## src/rtl/i2c_pkg.sv

```systemverilog
// Shared types and constants for the I2C slave blocks: FSM encoding,
// ACK/NACK bus levels and counter-width helpers.
package i2c_pkg;

  typedef enum logic [2:0] {
    ST_IDLE,
    ST_ADDR,
    ST_ADDR_ACK,
    ST_DATA,
    ST_DATA_ACK,
    ST_IGNORE
  } state_e;

  localparam logic ACK      = 1'b0;
  localparam logic NACK     = 1'b1;
  localparam logic RW_WRITE = 1'b0;

  // Width able to hold 0..n inclusive.
  function automatic int unsigned cnt_w(input int unsigned n);
    return $clog2(n + 1);
  endfunction

  // Width able to index n slots; never zero so a 1-entry buffer still has a port.
  function automatic int unsigned idx_w(input int unsigned n);
    return (n > 1) ? $clog2(n) : 1;
  endfunction

endpackage

```

## src/rtl/i2c_slave_rx_if.sv

```systemverilog
// Open-drain I2C pad bundle: raw SCL/SDA in, SDA pull-down request out.
interface i2c_slave_rx_if;
  logic SCL;
  logic SDA;
  logic SDA_down;

  modport slave  (input SCL, input SDA, output SDA_down);
  modport master (output SCL, output SDA, input SDA_down);
endinterface

```

## src/rtl/i2c_line_sync.sv

```systemverilog
// Synchronises raw SCL/SDA into the FPGA clock domain and flags SCL edges
// plus START/STOP conditions, one registered cycle after synchronisation.
module i2c_line_sync #(
  parameter int unsigned SYNC_STAGES = 2
) (
  input  logic clk,
  input  logic rst_n,
  input  logic scl_raw,
  input  logic sda_raw,
  output logic sda_s,
  output logic scl_rise,
  output logic scl_fall,
  output logic start,
  output logic stop
);

  logic [SYNC_STAGES-1:0] scl_sync_q, scl_sync_d;
  logic [SYNC_STAGES-1:0] sda_sync_q, sda_sync_d;
  logic scl_prev_q, scl_prev_d;
  logic sda_prev_q, sda_prev_d;
  logic scl_rise_q, scl_rise_d;
  logic scl_fall_q, scl_fall_d;
  logic start_q, start_d;
  logic stop_q, stop_d;
  logic scl_now, sda_now;

  always_comb begin
    scl_now    = scl_sync_q[SYNC_STAGES-1];
    sda_now    = sda_sync_q[SYNC_STAGES-1];
    scl_sync_d = {scl_sync_q[SYNC_STAGES-2:0], scl_raw};
    sda_sync_d = {sda_sync_q[SYNC_STAGES-2:0], sda_raw};
    scl_prev_d = scl_now;
    sda_prev_d = sda_now;
    scl_rise_d = scl_now & ~scl_prev_q;
    scl_fall_d = ~scl_now & scl_prev_q;
    start_d    = scl_now & scl_prev_q & sda_prev_q & ~sda_now;
    stop_d     = scl_now & scl_prev_q & ~sda_prev_q & sda_now;
  end

  // Idle bus level is high, so reset the synchronisers to 1 to avoid false edges.
  always_ff @(posedge clk or negedge rst_n) begin
    if (!rst_n) begin
      scl_sync_q <= '1;
      sda_sync_q <= '1;
      scl_prev_q <= 1'b1;
      sda_prev_q <= 1'b1;
      scl_rise_q <= 1'b0;
      scl_fall_q <= 1'b0;
      start_q    <= 1'b0;
      stop_q     <= 1'b0;
    end else begin
      scl_sync_q <= scl_sync_d;
      sda_sync_q <= sda_sync_d;
      scl_prev_q <= scl_prev_d;
      sda_prev_q <= sda_prev_d;
      scl_rise_q <= scl_rise_d;
      scl_fall_q <= scl_fall_d;
      start_q    <= start_d;
      stop_q     <= stop_d;
    end
  end

  // sda_prev_q is the sample aligned with the registered edge flags.
  assign sda_s    = sda_prev_q;
  assign scl_rise = scl_rise_q;
  assign scl_fall = scl_fall_q;
  assign start    = start_q;
  assign stop     = stop_q;

endmodule

```

## src/rtl/i2c_slave_rx.sv

```systemverilog
// I2C write-only slave receiver: address match, ACK/NACK generation and a
// NUM_BYTES receive buffer with per-byte strobe and low-nibble display outputs.
module i2c_slave_rx
  import i2c_pkg::*;
#(
  parameter int unsigned NUM_BYTES   = 6,
  parameter logic [6:0]  SLAVE_ADDR  = 7'h42,
  parameter int unsigned SYNC_STAGES = 2
) (
  input  logic                              FPGA_clk,
  input  logic                              rst,
  input  logic                              enable,
  i2c_slave_rx_if.slave                     bus,
  output logic                              byte_valid,
  output logic [7:0]                        byte_data,
  output logic [idx_w(NUM_BYTES)-1:0]       byte_index,
  output logic [cnt_w(NUM_BYTES)-1:0]       byte_count,
  output logic                              addr_match,
  output logic                              overflow,
  output logic                              done,
  output logic [NUM_BYTES-1:0][3:0]         HEX_out
);

  localparam int unsigned CNT_W = cnt_w(NUM_BYTES);
  localparam int unsigned IDX_W = idx_w(NUM_BYTES);
  localparam logic [CNT_W-1:0] FULL = CNT_W'(NUM_BYTES);

  logic sda_s, scl_rise, scl_fall, start, stop;

  i2c_line_sync #(
    .SYNC_STAGES(SYNC_STAGES)
  ) u_line_sync (
    .clk      (FPGA_clk),
    .rst_n    (rst),
    .scl_raw  (bus.SCL),
    .sda_raw  (bus.SDA),
    .sda_s    (sda_s),
    .scl_rise (scl_rise),
    .scl_fall (scl_fall),
    .start    (start),
    .stop     (stop)
  );

  state_e                   state_q, state_d;
  logic [2:0]               bit_cnt_q, bit_cnt_d;
  logic [7:0]               shift_q, shift_d;
  logic                     phase_q, phase_d;
  logic                     ack_bit_q, ack_bit_d;
  logic                     sda_down_q, sda_down_d;
  logic                     addr_match_q, addr_match_d;
  logic                     overflow_q, overflow_d;
  logic                     done_q, done_d;
  logic                     byte_valid_q, byte_valid_d;
  logic [7:0]               byte_data_q, byte_data_d;
  logic [IDX_W-1:0]         byte_index_q, byte_index_d;
  logic [CNT_W-1:0]         byte_count_q, byte_count_d;
  logic [NUM_BYTES-1:0][3:0] hex_q, hex_d;
  logic [7:0]               buf_q [NUM_BYTES];
  logic [7:0]               buf_d [NUM_BYTES];

  logic [7:0]       shifted;
  logic             byte_done;
  logic             addr_hit;
  logic             room;
  logic [IDX_W-1:0] slot;

  always_comb begin
    shifted   = {shift_q[6:0], sda_s};
    byte_done = scl_rise && (bit_cnt_q == 3'd7);
    addr_hit  = (shifted[7:1] == SLAVE_ADDR) && (shifted[0] == RW_WRITE);
    room      = byte_count_q < FULL;
    slot      = IDX_W'(byte_count_q);
  end

  always_ff @(posedge FPGA_clk or negedge rst) begin
    if (!rst) begin
      state_q      <= ST_IDLE;
      bit_cnt_q    <= '0;
      shift_q      <= '0;
      phase_q      <= 1'b0;
      ack_bit_q    <= NACK;
      sda_down_q   <= 1'b0;
      addr_match_q <= 1'b0;
      overflow_q   <= 1'b0;
      done_q       <= 1'b0;
      byte_valid_q <= 1'b0;
      byte_data_q  <= '0;
      byte_index_q <= '0;
      byte_count_q <= '0;
      hex_q        <= '0;
      buf_q        <= '{default: '0};
    end else begin
      state_q      <= state_d;
      bit_cnt_q    <= bit_cnt_d;
      shift_q      <= shift_d;
      phase_q      <= phase_d;
      ack_bit_q    <= ack_bit_d;
      sda_down_q   <= sda_down_d;
      addr_match_q <= addr_match_d;
      overflow_q   <= overflow_d;
      done_q       <= done_d;
      byte_valid_q <= byte_valid_d;
      byte_data_q  <= byte_data_d;
      byte_index_q <= byte_index_d;
      byte_count_q <= byte_count_d;
      hex_q        <= hex_d;
      buf_q        <= buf_d;
    end
  end

  // Stop outranks start so a same-cycle collision always lands in IDLE.
  always_comb begin
    state_d = state_q;
    if (!enable || stop) begin
      state_d = ST_IDLE;
    end else if (start) begin
      state_d = ST_ADDR;
    end else begin
      unique case (state_q)
        ST_ADDR:     if (byte_done) state_d = addr_hit ? ST_ADDR_ACK : ST_IGNORE;
        ST_DATA:     if (byte_done) state_d = ST_DATA_ACK;
        ST_ADDR_ACK,
        ST_DATA_ACK: if (scl_fall && phase_q) state_d = (ack_bit_q == ACK) ? ST_DATA : ST_IGNORE;
        default:     state_d = state_q;
      endcase
    end
  end

  always_comb begin
    bit_cnt_d    = bit_cnt_q;
    shift_d      = shift_q;
    phase_d      = phase_q;
    ack_bit_d    = ack_bit_q;
    sda_down_d   = sda_down_q;
    addr_match_d = addr_match_q;
    overflow_d   = overflow_q;
    done_d       = 1'b0;
    byte_valid_d = 1'b0;
    byte_data_d  = byte_data_q;
    byte_index_d = byte_index_q;
    byte_count_d = byte_count_q;
    hex_d        = hex_q;
    buf_d        = buf_q;

    if (!enable) begin
      sda_down_d   = 1'b0;
      addr_match_d = 1'b0;
      phase_d      = 1'b0;
    end else if (stop) begin
      sda_down_d   = 1'b0;
      addr_match_d = 1'b0;
      phase_d      = 1'b0;
      done_d       = (byte_count_q != '0);
    end else if (start) begin
      bit_cnt_d    = '0;
      byte_count_d = '0;
      overflow_d   = 1'b0;
      sda_down_d   = 1'b0;
      addr_match_d = 1'b0;
      phase_d      = 1'b0;
    end else begin
      unique case (state_q)
        ST_ADDR, ST_DATA: begin
          // bit_cnt wraps 7->0 on the last bit, so DATA always starts at bit 0.
          if (scl_rise) begin
            shift_d   = shifted;
            bit_cnt_d = bit_cnt_q + 3'd1;
            phase_d   = 1'b0;
            if (bit_cnt_q == 3'd7) begin
              if (state_q == ST_ADDR) begin
                ack_bit_d = addr_hit ? ACK : NACK;
              end else if (room) begin
                buf_d[slot]  = shifted;
                hex_d[slot]  = shifted[3:0];
                byte_data_d  = shifted;
                byte_index_d = slot;
                byte_valid_d = 1'b1;
                byte_count_d = byte_count_q + 1'b1;
                ack_bit_d    = ACK;
              end else begin
                overflow_d = 1'b1;
                ack_bit_d  = NACK;
              end
            end
          end
        end
        ST_ADDR_ACK, ST_DATA_ACK: begin
          if (scl_fall) begin
            if (!phase_q) begin
              sda_down_d = (ack_bit_q == ACK);
              phase_d    = 1'b1;
              if (state_q == ST_ADDR_ACK) addr_match_d = 1'b1;
            end else begin
              sda_down_d = 1'b0;
              phase_d    = 1'b0;
            end
          end
        end
        default: sda_down_d = 1'b0;
      endcase
    end
  end

  assign bus.SDA_down = sda_down_q & enable;
  assign byte_valid   = byte_valid_q;
  assign byte_data    = byte_data_q;
  assign byte_index   = byte_index_q;
  assign byte_count   = byte_count_q;
  assign addr_match   = addr_match_q;
  assign overflow     = overflow_q;
  assign done         = done_q;
  assign HEX_out      = hex_q;

endmodule

```

## src/flat_wrapper.sv

```systemverilog
// flat-port wrapper written by rule: the top's interface ports become plain ports
module i2c_slave_rx_flat import i2c_pkg::*;
#(
  parameter int unsigned NUM_BYTES   = 6,
  parameter logic [6:0]  SLAVE_ADDR  = 7'h42,
  parameter int unsigned SYNC_STAGES = 2
)
  (FPGA_clk, rst, enable, byte_valid, byte_data, byte_index, byte_count, addr_match, overflow, done, HEX_out, bus_SCL, bus_SDA, bus_SDA_down);
  i2c_slave_rx_if bus_i ();
  input  logic FPGA_clk;
  input  logic rst;
  input  logic enable;
  output logic byte_valid;
  output logic [7:0] byte_data;
  output logic [idx_w(NUM_BYTES)-1:0] byte_index;
  output logic [cnt_w(NUM_BYTES)-1:0] byte_count;
  output logic addr_match;
  output logic overflow;
  output logic done;
  output logic [NUM_BYTES-1:0][3:0] HEX_out;
  input wire logic [$bits(bus_i.SCL)-1:0] bus_SCL;
  input wire logic [$bits(bus_i.SDA)-1:0] bus_SDA;
  output wire logic [$bits(bus_i.SDA_down)-1:0] bus_SDA_down;
  assign bus_i.SCL = bus_SCL;
  assign bus_i.SDA = bus_SDA;
  assign bus_SDA_down = bus_i.SDA_down;
  i2c_slave_rx #(.NUM_BYTES(NUM_BYTES), .SLAVE_ADDR(SLAVE_ADDR), .SYNC_STAGES(SYNC_STAGES)) u_core (.FPGA_clk(FPGA_clk), .rst(rst), .enable(enable), .bus(bus_i), .byte_valid(byte_valid), .byte_data(byte_data), .byte_index(byte_index), .byte_count(byte_count), .addr_match(addr_match), .overflow(overflow), .done(done), .HEX_out(HEX_out));
endmodule
```

## config.mk

```make
export PLATFORM = asap7
export DESIGN_NAME = i2c_slave_rx_flat
export DESIGN_NICKNAME = d
export VERILOG_FILES = /design/src/rtl/i2c_pkg.sv /design/src/rtl/i2c_slave_rx_if.sv /design/src/rtl/i2c_line_sync.sv /design/src/rtl/i2c_slave_rx.sv /design/src/flat_wrapper.sv
export SDC_FILE = /design/constraint.sdc
export NUM_CORES = 1
export LEC_CHECK = 0
export BUFFER_PORTS_ARGS = -buffer_cell BUFx4_ASAP7_75t_R
export CORE_UTILIZATION = 55
export CORNER = TC
export CTS_CLUSTER_DIAMETER = 20
export DETAILED_ROUTE_END_ITERATION = 10
export GPL_ROUTABILITY_DRIVEN = 1
export PLACE_DENSITY_LB_ADDON = 0.3
export SYNTH_ARGS = -nofsm -noshare
export SYNTH_HDL_FRONTEND = slang
export SYNTH_SLANG_ARGS = --single-unit
export TNS_END_PERCENT = 20
```

## constraint.sdc

```tcl
# times in ps, capacitances in fF
create_clock -name FPGA_clk -period 830 [get_ports FPGA_clk]
set_clock_uncertainty 5 [all_clocks]
set_input_delay 207.5 -clock FPGA_clk [delete_from_list [all_inputs] [get_ports FPGA_clk]]
set_output_delay 207.5 -clock FPGA_clk [all_outputs]
set_load 1 [all_outputs]
```

==> results.json, run 1 <==
{
  "cts_sinks": 68,
  "switchingPower_w": 0.0000494,
  "holdCritPathClass": "reg -> reg",
  "num_rows": 34,
  "route.m4.wl_um": 129,
  "area_growth_pct": 20.4,
  "grt_max_degree": 69,
  "min_period_ps": 494,
  "finalMaxSlewViolations": 0,
  "finalSetupViolCount": 0,
  "synth.distinct_cells": 27,
  "final_layout_size_suffix_gt1_share_pct": 26.9,
  "tritoncts.num_buffers": 9,
  "fmax_ghz": 2.03,
  "switching_share_pct": 35.1,
  "power_leakage_nw": 47.1,
  "cts_resized": 0,
  "holdPathEnd": "u_core.u_line_sync.sda_sync_q[1]",
  "ys_seq_area_share_pct": 53.6,
  "tns_ps": 0,
  "yosys-top-cells-area": "DFFASRHQNx1, OA21x2, INVx1",
  "power_density_mw_per_mm2": 2430,
  "antennaDiodeCount": 0,
  "crit_fanout": 6,
  "hold_depth": 1,
  "synth_cells": 325,
  "cp-end-kind": "primary output",
  "fin_crit_sh_pct": 59.5,
  "nFillCells": 439,
  "synth-async-reset-ratio_pct": 100,
  "yosys.area.top_type": "DFFASRHQNx1",
  "design.core.area_um2": 85.3,
  "fin_nets": 439,
  "postCtsSetupBuffers": 0,
  "clk_path_buf_depth": 2,
  "gp_congestion": 0.580,
  "ios": 48,
  "stdcell_count": 507,
  "rsz0062_at_grt": "false",
  "cts_tree": "built",
  "top_layer": "M5",
  "drc_errors": 0,
  "synth_ff_type": "DFFASRHQNx1",
  "die_height_um": 11.3,
  "grt_pass1_vias": 3154,
  "grt_pass1_wl_mm": 1.46,
  "chipWidth_um": 11.3,
  "root_buffer": "BUFx2",
  "drt-m2-wl_um": 304,
  "htreeDepth": 3,
  "status": "completed",
  "first_pass_iters": 3,
  "dp_hpwl_um": 664,
  "ys_warn_count": 1,
  "wl_per_cell_um": 1.78,
  "clock_latency_ps": 66,
  "yosysMostFrequentCell": "DFFASRHQNx1",
  "irDropWorstVdd_mv": 0.689,
  "reg2reg_to": "u_core.byte_data[1]",
  "whs_ps": 40.2,
  "timing_hold_violations_final": 0,
  "cts_hold_buf": 0,
  "r2r_cells": 4,
  "via_count": 3339,
  "hp-start": "u_core.u_line_sync.sda_sync_q[0]",
  "wl_m3_um": 432,
  "drtIter0Drc": 81,
  "p_clk_share_pct": 40.2,
  "worst_pin_slew_ps": 196,
  "multi_input_area_um2": 18.2,
  "worstPathArrival_ps": 281,
  "ys_ff_latch": 68,
  "critPathKind": "in -> out",
  "synth_common_cells": "DFFASRHQNx1, INVx1, OA21x2, OR4x1, OR3x1",
  "required_ps": 618,
  "seq_area_um2": 25.8,
  "ant_nets": 0,
  "grt_usage_pct": 9.15,
  "r2r_slack_ps": 401,
  "viasPerCell": 6.59,
  "syn_area_um2": 48.1,
  "p_int_w": 0.0000915,
  "clk_pin_slew_ps": 36,
  "slew_headroom_pct": 38.9,
  "rr_startpoint": "u_core.u_line_sync.scl_rise",
  "initial_utilization_pct": 56.4,
  "seq_power_share_pct": 50.5,
  "yosysTopAreaCellShare_pct": 53.6,
  "dp.cells": 491,
  "synth.avg_cell_area_um2": 0.148,
  "cap_violations": 0,
  "crit_path_start_kind": "primary input",
  "grt-ovfl-total": 0,
  "p_comb_share_pct": 9.2,
  "portBuffers": 47,
  "dieArea_um2": 129,
  "drt-total-wl_um": 902
}
==> cell families after synthesis <==
group           after synthesis  synth area share, %
simple gates                106                 21.5
buf+inv                      79                 8.31
compound gates               69                 15.7
flops                        68                 53.6
xor+xnor                      2                0.667
other cells                   1               0.0910
==> cells in the final DEF, fill, tap and decap left out, drive strengths merged, types with 2 or more instances in the layout <==
cell type,instances
DFFASRHQN,68
TIEHI,68
AO21,5
OA21,37
NOR2,11
BUF,58
AND4,4
OR5,3
OR4,21
AND5,14
AND3,11
INV,68
AO32,3
OA211,3
AOI21,16
OR3,19
NAND2,8
AND2,11
OAI21,2
NAND3,3
==> registers in the layout (all words and copies together), names as in the netlist, 2 cells and up <==
register / count
u_core.HEX_out: 24
u_core.bit_cnt_q: 3
u_core.byte_count: 3
u_core.byte_data: 8
u_core.byte_index: 3
u_core.shift_q: 7
u_core.state_q: 3
u_core.u_line_sync.scl_sync_q: 2
u_core.u_line_sync.sda_sync_q: 2
==> worst max-delay path: stages <==
cell    delay [ps]
BUFx4           27
AND2x2          21
BUFx4           25
==> layout make-up <==
| type | count | share of cell area (%) |
|---|---|---|
| sequential | 68 | 44.5 |
| multi-input combinational | 177 | 31.5 |
| timing repair buffer | 47 | 8.29 |
| tie | 68 | 5.14 |
| inverter | 63 | 4.76 |
| tap | 68 | 3.43 |
| clock buffer | 11 | 1.61 |
| clock inverter | 5 | 0.730 |
==> metrics by stage <==
| stage | area (um2) | util (%) | total power [W] | setup slack (ps) |
|---|---|---|---|---|
| global placement | 56.5 | 66.3 | 0.0000860 | 289 |
| finish | 57.9 | 67.9 | 0.000141 | 336 |
| detailed placement | 56.5 | 66.3 | 0.0000864 | 281 |
| floorplan | 51.0 | - | 0.0000829 | 393 |
| CTS | 57.9 | 67.9 | 0.000141 | 336 |
| global route | 57.9 | 67.9 | 0.000145 | 333 |
==> power groups by stage <==
stage / logic, W / registers [W] / clock network [W]
3_3_place_gp: 0.0000125 / 0.0000735 / 0
4_1_cts: 0.0000128 / 0.0000712 / 0.0000567
6_report: 0.0000130 / 0.0000712 / 0.0000567
5_1_grt: 0.0000138 / 0.0000714 / 0.0000596
3_5_place_dp: 0.0000128 / 0.0000736 / 0
2_1_floorplan: 0.00000994 / 0.0000730 / 0
==> worst max-delay path by stage <==
| stage | slack [ps] | endpoint | startpoint |
|---|---|---|---|
| floorplan | 393 | bus_SDA_down | enable |
| global placement | 289 | u_core.byte_data[1] | enable |
| detailed placement | 281 | u_core.byte_data[7] | enable |
| CTS | 336 | bus_SDA_down | enable |
| global route | 333 | u_core.byte_data[1] | enable |
| finish | 336 | bus_SDA_down | enable |
==> layer usage <==
metal | vias up | global-route usage (%)
M2 | 1748 | 20.6
M1 | 1263 | -
M5 | 0 | 3.46
M4 | 41 | 3.73
M6 | 0 | 0
M3 | 287 | 17.6
M7 | - | 0
No activity file was read; power rests on OpenSTA's default activity.
==> run 2: changes to the inputs <==
==> constraint.sdc (replaced) <==
# times in ps, capacitances in fF
create_clock -name FPGA_clk -period 468 [get_ports FPGA_clk]
set_clock_uncertainty 5 [all_clocks]
set_input_delay 117 -clock FPGA_clk [delete_from_list [all_inputs] [get_ports FPGA_clk]]
set_output_delay 117 -clock FPGA_clk [all_outputs]
set_load 1 [all_outputs]
==> run 2 against run 1 <==
Compared with the run above:
- sequential share of layout area is 0.36 points lower
- sequential cell count stayed put
- count of clock-buffer cells in the layout is 3 higher
- critical path type is now reg -> out
- largest power group unchanged
- highest routed layer unchanged
==> results.json, run 2 (synthesis results as in run 1) <==
{
  "status": "completed",
  "wl_per_cell_um": 1.77,
  "root_buffer": "BUFx2",
  "grt_max_degree": 69,
  "grt_pass1_wl_mm": 1.48,
  "finalMaxSlewViolations": 0,
  "dieArea_um2": 129,
  "ant_nets": 0,
  "grt_usage_pct": 9.14,
  "worstPathArrival_ps": 268,
  "most-common-layout-cells": "DFFASRHQNx1, TIEHIx1, INVx1",
  "htreeDepth": 3,
  "tritoncts.num_buffers": 9,
  "num_rows": 34,
  "viasPerCell": 6.65,
  "critPathKind": "reg -> out",
  "gp_congestion": 0.557,
  "clk_pin_slew_ps": 34,
  "tns_ps": 0,
  "slew_headroom_pct": 50.0,
  "fmax_ghz": 2.57,
  "hp-start": "u_core.u_line_sync.scl_sync_q[0]",
  "startpoint": "u_core.byte_count[2]",
  "chipWidth_um": 11.3,
  "ios": 48,
  "largest_register_ffs": 24,
  "drc_errors": 0,
  "cts_tree": "built",
  "stdcell_area_um2": 58.3,
  "final_layout_size_suffix_gt1_share_pct": 27.4,
  "via_count": 3390,
  "postCtsSetupBuffers": 0,
  "dp_hpwl_um": 665,
  "cts_sinks": 68,
  "power_density_mw_per_mm2": 4460,
  "cp-end-kind": "primary output",
  "rr_startpoint": "u_core.u_line_sync.scl_rise",
  "min_period_ps": 390,
  "grt_pass1_vias": 3118,
  "placed_area_um2": 56.8,
  "portBuffers": 47,
  "design.core.area_um2": 85.3,
  "cap_violations": 0,
  "initial_utilization_pct": 56.4,
  "grt-ovfl-total": 0,
  "power_leakage_nw": 47.8,
  "antennaDiodeCount": 0,
  "r2r_slack_ps": 119,
  "crit_fanout": 15,
  "reg2reg_to": "u_core.byte_index[2]",
  "clock_latency_ps": 63,
  "cts_resized": 0,
  "die_height_um": 11.3,
  "endpoint": "byte_count[2]",
  "area_growth_pct": 21.4,
  "r2r_cells": 4,
  "cts_hold_buf": 0,
  "timing_hold_violations_final": 0,
  "irDropWorstVdd_mv": 1.55,
  "rsz0062_at_grt": "false",
  "clk_path_buf_depth": 2,
  "fin_crit_sh_pct": 83.3,
  "required_ps": 346,
  "holdCritPathClass": "reg -> reg",
  "fin_nets": 442,
  "drt-total-wl_um": 901,
  "finalSetupViolCount": 0,
  "drtIter0Drc": 108,
  "first_pass_iters": 3,
  "worst_pin_slew_ps": 160,
  "crit_path_start_kind": "flip-flop"
}
-- run 2: cell count changes in the layout (fill, tap and decap cells not counted), sizes merged --
| cell | change |
|---|---|
| INV | -3 |
| BUF | +6 |
-- run 2: per-stage QoR --
step | setup slack, ps | hold WS (ps) | instances | total power [W] | utilization, %
6_report | 78.1 | 40.7 | 510 | 0.000260 | 68.4
5_1_grt | 67.8 | 42.8 | 510 | 0.000268 | 68.4
4_1_cts | 80.5 | 41.0 | 510 | 0.000261 | 68.4
3_5_place_dp | 114 | 42.8 | 494 | 0.000154 | 66.6
3_3_place_gp | 120 | 42.4 | 494 | 0.000153 | 66.6
2_1_floorplan | 148 | 41.6 | 392 | 0.000147 | -
-- run 2: worst min path at each step --
stage                                             endpoint  slack, ps  depth (start not counted)
after global placement    u_core.u_line_sync.scl_sync_q[1]         42                          1
after detailed placement  u_core.u_line_sync.scl_sync_q[1]         43                          1
after CTS                 u_core.u_line_sync.scl_sync_q[1]         41                          1
final                     u_core.u_line_sync.scl_sync_q[1]         41                          1
after floorplan           u_core.u_line_sync.scl_sync_q[1]         42                          1
after global routing      u_core.u_line_sync.scl_sync_q[1]         43                          1
-- run 2: critical path: stages (launching register included) --
cell         delay [ps]
DFFASRHQNx1         102
INVx1                58
BUFx4                42
-- run 2: report_power, final --
| part | internal (W) | switching, W | total [W] |
|---|---|---|---|
| Combinational | 0.00000673 | 0.0000169 | 0.0000237 |
| Sequential | 0.000120 | 0.00000590 | 0.000126 |
| Clock | 0.0000504 | 0.0000600 | 0.000110 |
-- run 2: layout make-up --
type	count	area, um2
Clock buffer	14	1.39
Clock inverter	2	0.175
Fill cell	477	26.9
Inverter	63	2.76
Multi-Input combinational cell	177	18.2
Sequential cell	68	25.8
Tap cell	68	1.98
Tie cell	68	2.97
Timing Repair Buffer	50	5.06
-- run 2: per-layer routing --
layer / part of all wire, % / vias to the layer above / global-route usage (%) / wire length (um)
M7: 0 / - / 0 / 0
M6: 0 / 0 / 0 / 0
M5: 3.0 / 0 / 3.00 / 27
M4: 13 / 33 / 3.57 / 119
M3: 50 / 253 / 17.9 / 447
M2: 34 / 1835 / 20.7 / 306
M1: - / 1269 / - / -
==> run 3: changes to the inputs <==
==> constraint.sdc (replaced) <==
# times in ps, capacitances in fF
create_clock -name FPGA_clk -period 365 [get_ports FPGA_clk]
set_clock_uncertainty 5 [all_clocks]
set_input_delay 91.25 -clock FPGA_clk [delete_from_list [all_inputs] [get_ports FPGA_clk]]
set_output_delay 91.25 -clock FPGA_clk [all_outputs]
set_load 1 [all_outputs]
==> run 3 against run 2 <==
Compared with the run above:
- sequential power increased by 29%
- routed wire length increased by 2.4%
- core utilization rose by 0.53 points
- final area is 0.77% higher
- sequential share of layout area shrank 0.34 points
- cell count grew 1.4%
- register-to-register slack worse by 86 ps
- combinational power rose by 33%
- critical path depth unchanged
==> results.json, run 3 (synthesis results as in run 1) <==
{
  "wl_per_cell_um": 1.79,
  "fmax_ghz": 2.95,
  "tns_ps": 0,
  "first_pass_iters": 4,
  "drt-m2-wl_um": 320,
  "clk_path_buf_depth": 2,
  "num_rows": 34,
  "min_period_ps": 339,
  "pre_cts_ws_ps": 41.0,
  "portBuffers": 47,
  "power_density_mw_per_mm2": 5430,
  "worst_slack_ps": 26.4,
  "largest_register_ffs": 24,
  "htreeDepth": 3,
  "irDropWorstVdd_mv": 1.66,
  "drc_errors": 0,
  "cts_sinks": 68,
  "r2r_slack_ps": 33,
  "critical-path-top-delay-family": "flip-flops",
  "finalSetupViolCount": 0,
  "wl_m3_um": 445,
  "clk_pin_slew_ps": 36,
  "die_height_um": 11.3,
  "slew_headroom_pct": 63.0,
  "dp_hpwl_um": 681,
  "drtIter0Drc": 125,
  "totalPowerFinal_w": 0.000319,
  "via_count": 3472,
  "grt_usage_pct": 9.08,
  "antennaDiodeCount": 0,
  "stdcell_count": 517,
  "postCtsSetupBuffers": 0,
  "dp.cells": 501,
  "cts_resized": 0,
  "required_ps": 269,
  "initial_utilization_pct": 56.4,
  "design.core.area_um2": 85.3,
  "worst_pin_slew_ps": 118,
  "power_leakage_nw": 48.8,
  "cp-end-kind": "primary output",
  "ios": 48,
  "ant_nets": 0,
  "grt_pass1_wl_mm": 1.46,
  "dieArea_um2": 129,
  "crit_fanout": 9,
  "cp_num_buf_inv": 2,
  "clock_latency_ps": 64,
  "nFillCells": 442,
  "status": "completed",
  "fin_nets": 449,
  "grt_pass1_vias": 3106,
  "worstPathArrival_ps": 242,
  "most-common-layout-cells": "DFFASRHQNx1, TIEHIx1, INVx1",
  "area_growth_pct": 22.4,
  "critPathKind": "reg -> out",
  "viasPerCell": 6.72,
  "cap_violations": 0,
  "crit_path_start_kind": "flip-flop",
  "grt-ovfl-total": 0,
  "slowest_stage": "DFFASRHQNx1",
  "cts_hold_buf": 0,
  "chipWidth_um": 11.3,
  "finalMaxSlewViolations": 0,
  "fin_crit_sh_pct": 92.8,
  "rsz0062_at_grt": "false",
  "timing_hold_violations_final": 0,
  "gp_congestion": 0.569,
  "final_layout_size_suffix_gt1_share_pct": 28.5,
  "slowest_delay_ps": 93,
  "drt-total-wl_um": 923,
  "root_buffer": "BUFx2",
  "tritoncts.num_buffers": 9,
  "grt_max_degree": 47,
  "holdCritPathClass": "in -> reg",
  "crit_chain": "INVx1 -> BUFx4",
  "route.m4.wl_um": 130,
  "cts_tree": "built"
}
[run 3: per-layer routing]
metal	vias up	part of all wire, %	global-route usage (%)
M1	1283	-	-
M2	1880	35	21.5
M3	264	48	17.5
M4	45	14	3.12
M5	0	2.9	2.76
M6	0	0	0
M7	-	0	0
[run 3: final cells by class]
class | instances | area, um2 | share of cell area (%)
Timing Repair Buffer | 57 | 5.73 | 9.74
Tie cell | 68 | 2.97 | 5.06
Clock buffer | 11 | 0.904 | 1.54
Tap cell | 68 | 1.98 | 3.37
Sequential cell | 68 | 25.8 | 43.8
Multi-Input combinational cell | 177 | 18.2 | 31.0
Inverter | 63 | 2.76 | 4.69
Clock inverter | 5 | 0.437 | 0.744
[run 3: stage by stage]
step	hold WS, ps	area, um2	utilization [%]
after floorplan	41.6	51.0	-
after detailed placement	43.1	57.5	67.4
after global placement	42.5	57.5	67.4
after global routing	17.2	58.8	69.0
final	23.6	58.8	69.0
after CTS	22.8	58.8	69.0
[run 3: path summary, 6_finish.rpt]
path	from	end	cells after the start
max in group asynchronous	rst	u_core.shift_q[5]	2
max	u_core.byte_count[1]	byte_count[1]	2
min	bus_SCL	u_core.u_line_sync.scl_sync_q[0]	1
min reg2reg	u_core.u_line_sync.sda_sync_q[0]	u_core.u_line_sync.sda_sync_q[1]	1
max reg2reg	u_core.bit_cnt_q[0]	u_core.byte_data[1]	4
min in group asynchronous	rst	u_core.HEX_out[19]	1
[run 3: worst register-to-register path: cells and delay by family, from the launching register on]
kind	cells	stage delay (ps)
flops	1	81
simple gates	3	189
compound gates	1	43
[run 3: power by group]
part | switching (W) | internal (W)
clock network | 0.0000826 | 0.0000435
logic | 0.0000221 | 0.00000940
registers | 0.00000745 | 0.000154
